`config.mk`:
```
export PLATFORM = ihp-sg13g2
export DESIGN_NAME = multicycle_controller
export DESIGN_NICKNAME = d
export VERILOG_FILES = /design/src/rtl/mc_ctrl_pkg.sv /design/src/rtl/alu_decoder.sv /design/src/rtl/multicycle_controller.sv
export SDC_FILE = /design/constraint.sdc
export NUM_CORES = 1
export LEC_CHECK = 0
export BUFFER_PORTS_ARGS = -buffer_cell sg13g2_buf_2
export CORE_AREA = 22 22 85 88
export DETAILED_ROUTE_END_ITERATION = 8
export DIE_AREA = 0 0 107 110
export GPL_TIMING_DRIVEN = 0
export PLACE_DENSITY = 0.62
export SLEW_MARGIN = 15
export SYNTH_ARGS = -nofsm -noshare
export SYNTH_HDL_FRONTEND = slang
export SYNTH_SLANG_ARGS = --single-unit
export TNS_END_PERCENT = 10
```
`constraint.sdc`:
```
create_clock -name i_Clk -period 1 [get_ports i_Clk]
set_input_delay 0 -clock i_Clk [delete_from_list [all_inputs] [get_ports i_Clk]]
set_output_delay 0 -clock i_Clk [all_outputs]
set_load 0.02 [all_outputs]
```
`src/rtl/mc_ctrl_pkg.sv`:
```
// Shared types and encodings for the multi-cycle RV32I controller.
// The HALT state exists only when MC_ILLEGAL_TRAP_EN is defined.
package mc_ctrl_pkg;

    typedef enum logic [3:0] {
        S_FETCH,
        S_DECODE,
        S_MEMADR,
        S_MEMREAD,
        S_MEMWB,
        S_MEMWRITE,
        S_EXECUTER,
        S_EXECUTEI,
        S_ALUWB,
        S_BEQ,
        S_JAL
`ifdef MC_ILLEGAL_TRAP_EN
        , S_HALT
`endif
    } state_t;

    localparam logic [6:0] OP_LOAD   = 7'b0000011;
    localparam logic [6:0] OP_STORE  = 7'b0100011;
    localparam logic [6:0] OP_RTYPE  = 7'b0110011;
    localparam logic [6:0] OP_ITYPE  = 7'b0010011;
    localparam logic [6:0] OP_BRANCH = 7'b1100011;
    localparam logic [6:0] OP_JAL    = 7'b1101111;

    localparam logic [1:0] ALUOP_ADD   = 2'b00;
    localparam logic [1:0] ALUOP_SUB   = 2'b01;
    localparam logic [1:0] ALUOP_FUNCT = 2'b10;

    localparam logic [1:0] SRCA_PC    = 2'b00;
    localparam logic [1:0] SRCA_OLDPC = 2'b01;
    localparam logic [1:0] SRCA_RS1   = 2'b10;

    localparam logic [1:0] SRCB_RS2  = 2'b00;
    localparam logic [1:0] SRCB_IMM  = 2'b01;
    localparam logic [1:0] SRCB_FOUR = 2'b10;

    localparam logic [1:0] RES_ALUOUT = 2'b00;
    localparam logic [1:0] RES_DATA   = 2'b01;
    localparam logic [1:0] RES_ALU    = 2'b10;

    localparam logic [1:0] IMM_I = 2'b00;
    localparam logic [1:0] IMM_S = 2'b01;
    localparam logic [1:0] IMM_B = 2'b10;
    localparam logic [1:0] IMM_J = 2'b11;

    localparam logic [2:0] ALU_ADD = 3'b000;
    localparam logic [2:0] ALU_SUB = 3'b001;
    localparam logic [2:0] ALU_AND = 3'b010;
    localparam logic [2:0] ALU_OR  = 3'b011;
    localparam logic [2:0] ALU_SLT = 3'b101;

    localparam logic [2:0] F3_ADDSUB = 3'b000;
    localparam logic [2:0] F3_SLT    = 3'b010;
    localparam logic [2:0] F3_OR     = 3'b110;
    localparam logic [2:0] F3_AND    = 3'b111;

    // Immediate format depends only on the opcode, independent of FSM state.
    function automatic logic [1:0] imm_src_of(input logic [6:0] opcode);
        case (opcode)
            OP_STORE:  return IMM_S;
            OP_BRANCH: return IMM_B;
            OP_JAL:    return IMM_J;
            default:   return IMM_I;
        endcase
    endfunction

endpackage

```
`src/rtl/alu_decoder.sv`:
```
// alu_decoder: maps the FSM's ALUOp and the instruction funct fields to the ALU operation.
module alu_decoder
    import mc_ctrl_pkg::*;
(
    input  logic [1:0] i_ALUOp,
    input  logic [2:0] i_funct3,
    input  logic       i_OpCode5,
    input  logic       i_funct7_5,
    output logic [2:0] o_ALUControl
);

    // NOTE: every output of a combinational block gets a default first, so no path infers a latch.
    always_comb begin
        o_ALUControl = ALU_ADD;
        case (i_ALUOp)
            ALUOP_SUB: o_ALUControl = ALU_SUB;
            ALUOP_FUNCT: begin
                case (i_funct3)
                    // funct7[5] selects sub only for R-type; for addi it is immediate bits
                    F3_ADDSUB: o_ALUControl = (i_OpCode5 & i_funct7_5) ? ALU_SUB : ALU_ADD;
                    F3_SLT:    o_ALUControl = ALU_SLT;
                    F3_OR:     o_ALUControl = ALU_OR;
                    F3_AND:    o_ALUControl = ALU_AND;
                    default:   o_ALUControl = ALU_ADD;
                endcase
            end
            default: o_ALUControl = ALU_ADD;
        endcase
    end

endmodule

```
`src/rtl/multicycle_controller.sv`:
```
// Multi-cycle RV32I control FSM (lw, sw, R/I ALU, beq, jal) with memory-ready stalls.
// Define MC_ILLEGAL_TRAP_EN to trap illegal opcodes in a HALT state; otherwise they run as NOPs.
module multicycle_controller
    import mc_ctrl_pkg::*;
(
    input  logic       i_Clk,
    input  logic       i_Reset,
    input  logic [6:0] i_OpCode,
    input  logic [2:0] i_funct3,
    input  logic       i_funct7_5,
    input  logic       i_Zero,
    input  logic       i_MemReady,
    output logic       o_PCWrite,
    output logic       o_IRWrite,
    output logic       o_MemWrite,
    output logic       o_RegWrite,
    output logic       o_AdrSrc,
    output logic [1:0] o_ALUSrcA,
    output logic [1:0] o_ALUSrcB,
    output logic [1:0] o_ResultSrc,
    output logic [1:0] o_ImmSrc,
    output logic [2:0] o_ALUControl,
    output logic       o_InstrDone,
    output logic       o_Illegal
);

    state_t     r_state;
    state_t     w_state;
    state_t     w_next_state;
    logic [1:0] w_alu_op;
    logic       w_branch;
    logic       w_pc_update;
    logic       w_irwrite;
    logic       w_memwrite;
    logic       w_regwrite;
    logic       w_done;
`ifdef MC_ILLEGAL_TRAP_EN
    logic       w_illegal;
`endif

    // NOTE: state registers use non-blocking assignments so every flop samples pre-edge values.
    always_ff @(posedge i_Clk) begin
        if (i_Reset) begin
            r_state <= S_FETCH;
        end else begin
            r_state <= w_next_state;
        end
    end

    // While in reset the selects show FETCH values; enables are gated separately below.
    assign w_state = i_Reset ? S_FETCH : r_state;

    always_comb begin
        w_next_state = w_state;
        o_AdrSrc     = 1'b0;
        o_ALUSrcA    = SRCA_PC;
        o_ALUSrcB    = SRCB_RS2;
        o_ResultSrc  = RES_ALUOUT;
        w_alu_op     = ALUOP_ADD;
        w_branch     = 1'b0;
        w_pc_update  = 1'b0;
        w_irwrite    = 1'b0;
        w_memwrite   = 1'b0;
        w_regwrite   = 1'b0;
        w_done       = 1'b0;
`ifdef MC_ILLEGAL_TRAP_EN
        w_illegal    = 1'b0;
`endif
        case (w_state)
            S_FETCH: begin
                o_ALUSrcB   = SRCB_FOUR;
                o_ResultSrc = RES_ALU;
                if (i_MemReady) begin
                    w_irwrite    = 1'b1;
                    w_pc_update  = 1'b1;
                    w_next_state = S_DECODE;
                end
            end
            S_DECODE: begin
                o_ALUSrcA = SRCA_OLDPC;
                o_ALUSrcB = SRCB_IMM;
                case (i_OpCode)
                    OP_LOAD, OP_STORE: w_next_state = S_MEMADR;
                    OP_RTYPE:          w_next_state = S_EXECUTER;
                    OP_ITYPE:          w_next_state = S_EXECUTEI;
                    OP_BRANCH:         w_next_state = S_BEQ;
                    OP_JAL:            w_next_state = S_JAL;
                    default: begin
`ifdef MC_ILLEGAL_TRAP_EN
                        w_next_state = S_HALT;
`else
                        w_next_state = S_FETCH;
                        w_done       = 1'b1;
`endif
                    end
                endcase
            end
            S_MEMADR: begin
                o_ALUSrcA    = SRCA_RS1;
                o_ALUSrcB    = SRCB_IMM;
                w_next_state = (i_OpCode == OP_STORE) ? S_MEMWRITE : S_MEMREAD;
            end
            S_MEMREAD: begin
                o_AdrSrc = 1'b1;
                if (i_MemReady) begin
                    w_next_state = S_MEMWB;
                end
            end
            S_MEMWB: begin
                o_ResultSrc  = RES_DATA;
                w_regwrite   = 1'b1;
                w_done       = 1'b1;
                w_next_state = S_FETCH;
            end
            S_MEMWRITE: begin
                o_AdrSrc   = 1'b1;
                w_memwrite = 1'b1;
                if (i_MemReady) begin
                    w_done       = 1'b1;
                    w_next_state = S_FETCH;
                end
            end
            S_EXECUTER: begin
                o_ALUSrcA    = SRCA_RS1;
                w_alu_op     = ALUOP_FUNCT;
                w_next_state = S_ALUWB;
            end
            S_EXECUTEI: begin
                o_ALUSrcA    = SRCA_RS1;
                o_ALUSrcB    = SRCB_IMM;
                w_alu_op     = ALUOP_FUNCT;
                w_next_state = S_ALUWB;
            end
            S_ALUWB: begin
                w_regwrite   = 1'b1;
                w_done       = 1'b1;
                w_next_state = S_FETCH;
            end
            S_BEQ: begin
                o_ALUSrcA    = SRCA_RS1;
                w_alu_op     = ALUOP_SUB;
                w_branch     = 1'b1;
                w_done       = 1'b1;
                w_next_state = S_FETCH;
            end
            S_JAL: begin
                // PC takes the DECODE-computed target while the ALU forms PC+4 for rd
                o_ALUSrcA    = SRCA_OLDPC;
                o_ALUSrcB    = SRCB_FOUR;
                w_pc_update  = 1'b1;
                w_next_state = S_ALUWB;
            end
`ifdef MC_ILLEGAL_TRAP_EN
            S_HALT: begin
                w_illegal    = 1'b1;
                w_next_state = S_HALT;
            end
`endif
            default: w_next_state = S_FETCH;
        endcase
    end

    alu_decoder u_alu_decoder (
        .i_ALUOp      (w_alu_op),
        .i_funct3     (i_funct3),
        .i_OpCode5    (i_OpCode[5]),
        .i_funct7_5   (i_funct7_5),
        .o_ALUControl (o_ALUControl)
    );

    assign o_ImmSrc    = imm_src_of(i_OpCode);
    assign o_PCWrite   = ~i_Reset & (w_pc_update | (w_branch & i_Zero));
    assign o_IRWrite   = ~i_Reset & w_irwrite;
    assign o_MemWrite  = ~i_Reset & w_memwrite;
    assign o_RegWrite  = ~i_Reset & w_regwrite;
    assign o_InstrDone = ~i_Reset & w_done;
`ifdef MC_ILLEGAL_TRAP_EN
    assign o_Illegal   = ~i_Reset & w_illegal;
`else
    assign o_Illegal   = 1'b0;
`endif

endmodule
```
==> out/qor_table.md, run 1 <==
| Group | Parameter | This run |
|---|---|---|
| routing | Metal3 Routed Length | 1.44 mm |
| layout | Largest registers ranked by flip-flop count | r_state x4 |
| synthesis | Syn avg cell area | 10.9 um^2 |
| grt | Global-route wire length before repair | 4.98 mm |
| sta | Max-fanout violation count | 0 |
| worst setup path | RR Startpoint | r_state[0] |
| worst setup path | Worst setup path category | register to output pin |
| sta | Final Max Tran Viols | 0 |
| floorplanning | Number of placement rows | 17 |
| layout | Post-route non-filler standard cell count | 145 |
| layout | Max FFs per register | 4 |
| layout | # diodes | 0 |
| floorplanning | Num ports | 33 |
| worst setup path | Worst setup SP type | register |
| routing | Metal4 WL post-DR | 15 um |
| worst setup path | Maximum fanout encountered on the critical timing path | 8 |
| layout | Final cell area excluding filler cells | 1570 um^2 |
| worst setup path | Critical path data arrival time | 0.97 ns |
| layout | Commonest non-fill, non-tap cells in the layout | 36 x buf_2, 11 x nor2_1, 9 x nand2b_1, 9 x a21oi_1, 7 x buf_1 |
| floorplanning | Starting Density | 0.271 |
| clock tree | Clock buffers created by TritonCTS | 3 |
| min path | Worst hold path startpoint | i_Reset |
| place | GP Congestion | 0.585 |
| worst setup path | Worst path required time | 1.00 ns |
| worst setup path | R2R cell count | 6 |
| layout | Area overhead of the layout relative to synthesis | 43.4% |
| pwr | Power per standard cell area | 277 nW/um^2 |
| clock tree | TritonCTS clock tree | built |
| place | Worst slack after detailed placement | -0.0249 ns |
| clock tree | Cts-stage hold buffer count | 0 |
| sta | Relative slew slack | 0.923 |
| place | Cells after DPL | 139 |
| min path | Worst hold-check path type | input pin to register |
| routing | Iteration-0 DRC Markers | 38 |
| place | Placed cell areas | 1430 um^2 |
| status | Run status | completed |
| floorplanning | Horiz. Die Dim | 107 um |
| synthesis | Number of instances in the synthesized netlist | 100 |
| clock tree | Buffer levels on the longest clock path | 2 |
| clock tree | Clock latency on the worst-skew pair | 0.14 ns |
| sta | Transition time at the pin with the least slew margin | 0.194 ns |
| place | Total half-perimeter wirelength after legalization and detailed placement | 2.70 mm |
| place | Port bufs | 31 |
| routing | Total routed wirelength | 3.31 mm |
| grt | Antenna violations before repair | 0 |
| grt | Vias in the first global route | 838 |
| sta | F_max | 1030 MHz |
| clock tree | Clock-pin slew on the worst setup and hold paths | 0.03 ns |
| sta | Final WS setup | 0.0338 ns |
| routing | Remaining number of nets flagged by the antenna check after routing | 0 |
| routing | WL Metal2 | 1.86 mm |
| pwr | Leak | 159 nW |
| clock tree | Level count of the clock H-tree | 1 |
| floorplanning | Area of the core | 4040 um^2 |
| clock tree | Sinks on the clock net | 4 |
| worst setup path | Worst setup path start | r_state[0] |
| floorplanning | Die Outline Area | 11800 um^2 |
| routing | Highest metal used | Metal4 |
| clock tree | Cell at the root of the clock tree | buf_2 |
| synthesis | Post-synth top flop | dfrbpq_1 |
| synthesis | Netlist area before placement | 1090 um^2 |
| sta | Post-Route Skew | 0.00382 ns |
| sta | Hold Fails Final Rpt | 0 |
| worst setup path | Category of the worst setup path capture point | output pin |
| synthesis | Number of distinct library cells after synthesis | 29 |
| routing | Via/cell ratio | 5.53 |
| sta | RSZ-0062 raised after global routing | yes |
| layout | Ratio of cells with drive above 1 in the final layout | 0.352 |
| layout | Count of nets after finishing | 162 |
| layout | Largest register by flop count | r_state |
| synthesis | Number of synthesized register bits | 4 |
| synthesis | Proportion of synthesized chip area in sequential cells | 0.179 |
| routing | 1st-pass router iterations | 4 |
| sta | Final setup violation count | 0 |
| sta | Final Critical Period | 0.966 ns |
| flow run | Total of max-cap violations | 0 |
| routing | Per-cell routed wire length | 22.8 um |
| grt | Congestion Overflow GR | 0 |
| floorplanning | Vert. Die Dim | 110 um |
| grt | Maximum number of pins on one net before global-route repair | 9 |
| synthesis | Yosys warns | 1 |
| layout | Commonest non-fill, non-tap cell in the layout | buf_2 |
| floorplanning | Tapcell Cnt | 0 |
| sta | Final critical-path share of the clock period | 0.966 |
| grt | Combined global-route utilization of all metal layers | 0.0385 |
| routing | Number of remaining DRC errors | 0 |
| pwr | Peak supply drop | 2930 uV |
| min path | Hold depth | 3 |
| routing | Overall via count from detail_route | 802 |
power breakdown:
part	total [mW]	switching [mW]	internal, mW
Sequential	0.221	0.00116	0.220
Combinational	0.114	0.0623	0.0521
Clock	0.0988	0.0402	0.0585
Total	0.434	0.104	0.331
area by class of cell:
class	instances	area (um^2)
Fill cell	288	2470
Multi-Input combinational cell	83	827
Timing Repair Buffer	39	386
Sequential cell	4	201
Buffer	6	63.5
Tie cell	5	36.3
Clock buffer	3	27.2
Inverter	5	27.2
metrics by stage:
| stage | utilization | total power [mW] | hold slack [ns] | setup TNS [ns] |
|---|---|---|---|---|
| after floorplan | - | 0.285 | 0.0589 | 0 |
| after global placement | 0.346 | 0.327 | 0.188 | 0 |
| after detailed placement | 0.355 | 0.332 | 0.190 | -0.0457 |
| after CTS | 0.370 | 0.434 | 0.0926 | 0 |
| after global routing | 0.388 | 0.453 | 0.107 | -0.211 |
| final | 0.388 | 0.434 | 0.105 | 0 |
worst paths after layout:
| kind | slack (ns) | endpoint |
|---|---|---|
| max | 0.03 | o_PCWrite |
| min | 0.10 | r_state[3] |
| max reg2reg | 0.05 | r_state[1] |
| min reg2reg | 0.42 | r_state[0] |
cells by family (layout without fill, tap and decap cells):
family	count (synthesis)	in the layout	share of synthesized area
AOI/OAI and AO/OA	22	22	0.199
buffers and inverters	11	53	0.0697
and+or+nand+nor	59	59	0.509
muxes	1	1	0.0166
DFF	4	4	0.179
xor gates and xnor gates	1	1	0.0133
other	2	5	0.0133
worst max-delay path, stage by stage (launching register included):
cell and delay, ns:
dfrbpq_1 0.18, buf_2 0.09, buf_4 0.10, nor2b_2 0.09, a21o_1 0.10, a22oi_1 0.06
nor3_1 0.09, buf_2 0.12
cells in the mapped netlist, drive strengths merged (3+ instances only):
cell	count	area, um^2
nor3	6	54.4
a21oi	9	81.6
inv	5	27.2
o21ai	6	54.4
dfrbpq	4	196
a22oi	4	43.4
nand3	6	54.4
buf	6	49.0
nor2b	5	49.0
a21o	3	38.1
nand2b	9	81.6
nor2	13	94.3
and2	5	45.4
nor4	3	43.5
timing repair:
action | CTS | global route
setup buffers | 0 | 3
pin swaps | 1 | 5
resized for setup | 11 | 8
gates cloned | 0 | 0
endpoints found under the setup margin | 13 | 14
metal layers:
metal	global-route usage	up-vias
Metal1	-	437
Metal5	0	-
Metal2	0.0976	360
Metal4	0	0
Metal3	0.0605	5
(Power assumes the default switching activity.)
==> run 2: changes to the inputs <==
GPL_TIMING_DRIVEN = unset   (was 0)
==> run 2 against run 1 <==
Compared with the run above: hold slack lost 0.071 ns; setup slack gained 0.0071 ns; via count shrank 1.9%; die area is the same; routed wire length shrank 4.6%; clock power shrank 1%; clock-buffer cell count is the same; highest routed layer unchanged; combinational power shrank 5%; critical endpoint is now o_ALUControl[2]; critical path depth shrank 2; first-iteration DRC count grew 37%.
==> out/qor_table.md, run 2 (synthesized netlist as in run 1, its figures left out) <==
| Group | Parameter | This run | Change |
|---|---|---|---|
| layout | Commonest non-fill, non-tap cell in the layout | buf_2 |  |
| floorplanning | Starting Density | 0.271 | unchanged |
| sta | Post-Route Hold Slack | 0.0335 ns | -0.0712 ns |
| grt | Antenna violations before repair | 0 | unchanged |
| worst setup path | Maximum fanout encountered on the critical timing path | 8 | unchanged |
| flow run | Total of max-cap violations | 0 | unchanged |
| worst setup path | Worst setup SP type | register |  |
| worst setup path | Worst setup path category | register to output pin |  |
| floorplanning | Horiz. Die Dim | 107 um | unchanged |
| place | Worst slack after detailed placement | 0.0733 ns | +0.0982 ns |
| sta | Final Max Tran Viols | 0 | unchanged |
| worst setup path | Worst setup path start | r_state[1] |  |
| floorplanning | Area of the core | 4040 um^2 | unchanged |
| worst setup path | RR Startpoint | r_state[2] |  |
| sta | Final Critical Period | 0.959 ns | -0.00707 ns |
| clock tree | Sinks on the clock net | 4 | unchanged |
| grt | Congestion Overflow GR | 0 | unchanged |
| grt | Global-route layer with the greatest usage | Metal2 |  |
| routing | Via/cell ratio | 5.58 | +0.91% |
| grt | Global routing usage on Metal4 | 0 | unchanged |
| routing | Remaining number of nets flagged by the antenna check after routing | 0 | unchanged |
| layout | Largest register by flop count | r_state |  |
| floorplanning | Die Outline Area | 11800 um^2 | unchanged |
| place | Port bufs | 31 | unchanged |
| pwr | Leak | 162 nW | +2.3% |
| clock tree | Level count of the clock H-tree | 1 | unchanged |
| grt | Global-route wire length before repair | 4.96 mm | -0.30% |
| place | GP Congestion | 0.587 | +0.34% |
| layout | Commonest non-fill, non-tap cells in the layout | 38 x buf_2, 12 x nor2_1, 9 x a21oi_1, 8 x nand2b_1 |  |
| sta | F_max | 1040 MHz | +0.74% |
| floorplanning | Number of placement rows | 17 | unchanged |
| grt | Combined global-route utilization of all metal layers | 0.0381 | -0.000449 |
| pwr | Total power consumption of the routed design | 0.429 mW | -1.2% |
| routing | Iteration-0 DRC Markers | 52 | +37% |
| sta | Relative slew slack | 0.933 | +0.00999 |
| clock tree | Clock latency on the worst-skew pair | 0.13 ns | about the same |
| layout | Ratio of cells with drive above 1 in the final layout | 0.333 | -0.0184 |
| sta | Final setup violation count | 0 | unchanged |
| sta | Max-fanout violation count | 0 | unchanged |
| grt | Metal2 capacity usage during global routing | 0.0960 | -0.00163 |
| floorplanning | Vert. Die Dim | 110 um | unchanged |
| sta | Hold Fails Final Rpt | 0 | unchanged |
| layout | # diodes | 0 | unchanged |
| grt | Vias in the first global route | 807 | -3.7% |
| min path | Worst hold path startpoint | i_Reset |  |
| sta | Post-Route Skew | 0.000152 ns | -0.00366 ns |
| sta | Final WS setup | 0.0408 ns | +0.00707 ns |
| floorplanning | Num ports | 33 | unchanged |
| routing | Number of remaining DRC errors | 0 | unchanged |
| routing | Overall via count from detail_route | 787 | -1.9% |
| worst setup path | Critical path data arrival time | 0.96 ns | about the same |
| worst setup path | Worst path required time | 1.00 ns | about the same |
| worst setup path | Category of the worst setup path capture point | output pin |  |
| clock tree | Cell at the root of the clock tree | buf_2 |  |
| place | Total half-perimeter wirelength after legalization and detailed placement | 2.69 mm | -0.40% |
| min path | Worst hold-check path type | input pin to register |  |
| sta | Transition time at the pin with the least slew margin | 0.169 ns | -0.0250 ns |
| sta | Final critical-path share of the clock period | 0.959 | -0.00707 |
| status | Run status | completed |  |
| clock tree | Buffer levels on the longest clock path | 2 | unchanged |
| layout | Largest registers ranked by flip-flop count | r_state x4 |  |
| clock tree | Clock buffers created by TritonCTS | 3 | unchanged |
| clock tree | TritonCTS clock tree | built |  |
| layout | Max FFs per register | 4 | unchanged |
| pwr | Peak supply drop | 1870 uV | -36% |
| layout | Final cell area excluding filler cells | 1480 um^2 | -5.4% |
| layout | Count of nets after finishing | 158 | -2.5% |
| grt | Global routing Metal3 resource utilization | 0.0602 | -0.000318 |
| routing | Per-cell routed wire length | 22.4 um | -1.9% |
| layout | Final Core Density | 0.367 | -0.0211 |
| clock tree | Clock-pin slew on the worst setup and hold paths | 0.03 ns | about the same |
| pwr | Power per standard cell area | 289 nW/um^2 | +4.5% |
| grt | Maximum number of pins on one net before global-route repair | 9 | unchanged |
| routing | 1st-pass router iterations | 4 | unchanged |
| sta | RSZ-0062 raised after global routing | yes |  |
| floorplanning | Tapcell Cnt | 0 | unchanged |
| routing | Total routed wirelength | 3.16 mm | -4.6% |
| layout | Area overhead of the layout relative to synthesis | 35.7% |  |
| place | Placed cell areas | 1410 um^2 | -1.4% |
[run 2: critical path: stages (launching register included)]
cell and delay [ns]:
dfrbpq_2 0.23, buf_4 0.13, and2_1 0.13, nand3_1 0.12, nor3_2 0.09, buf_2 0.13
[run 2: per-stage QoR]
stage          cells  setup TNS, ns
2_1_floorplan    103              0
4_1_cts          139        -0.0306
6_report         141              0
5_1_grt          141         -0.192
3_3_place_gp     136              0
3_5_place_dp     136              0
[run 2: worst paths after layout]
check	depth (start not counted)	endpoint	slack, ns
setup reg to reg	5	r_state[0]	0.05
hold reg to reg	3	r_state[3]	0.48
hold / removal	2	r_state[3]	0.03
setup / recovery	5	o_ALUControl[2]	0.04
[run 2: timing repair]
item                                    CTS  global route
resized for setup                         1             8
endpoints found under the setup margin    3            12
setup buffers                             0             2
hold buffers                              0             0
pin swaps                                 0             3
[run 2: cell type report]
cell class | instances | area [um^2]
sequential | 4 | 201
multi-input combinational | 83 | 824
fill | 296 | 2560
inverter | 5 | 27.2
clock buffer | 3 | 27.2
timing repair buffer | 41 | 368
tie | 5 | 36.3
[run 2: metal layers]
metal,part of all wire,routed length [um]
Metal3,0.45,1420
Metal5,0,0
Metal4,0.0032,10
Metal2,0.55,1740
[run 2: power breakdown]
group          switching [mW]  internal, mW  total, mW
clock                  0.0388        0.0584     0.0974
sequential            0.00260         0.221      0.223
combinational          0.0593        0.0490      0.108
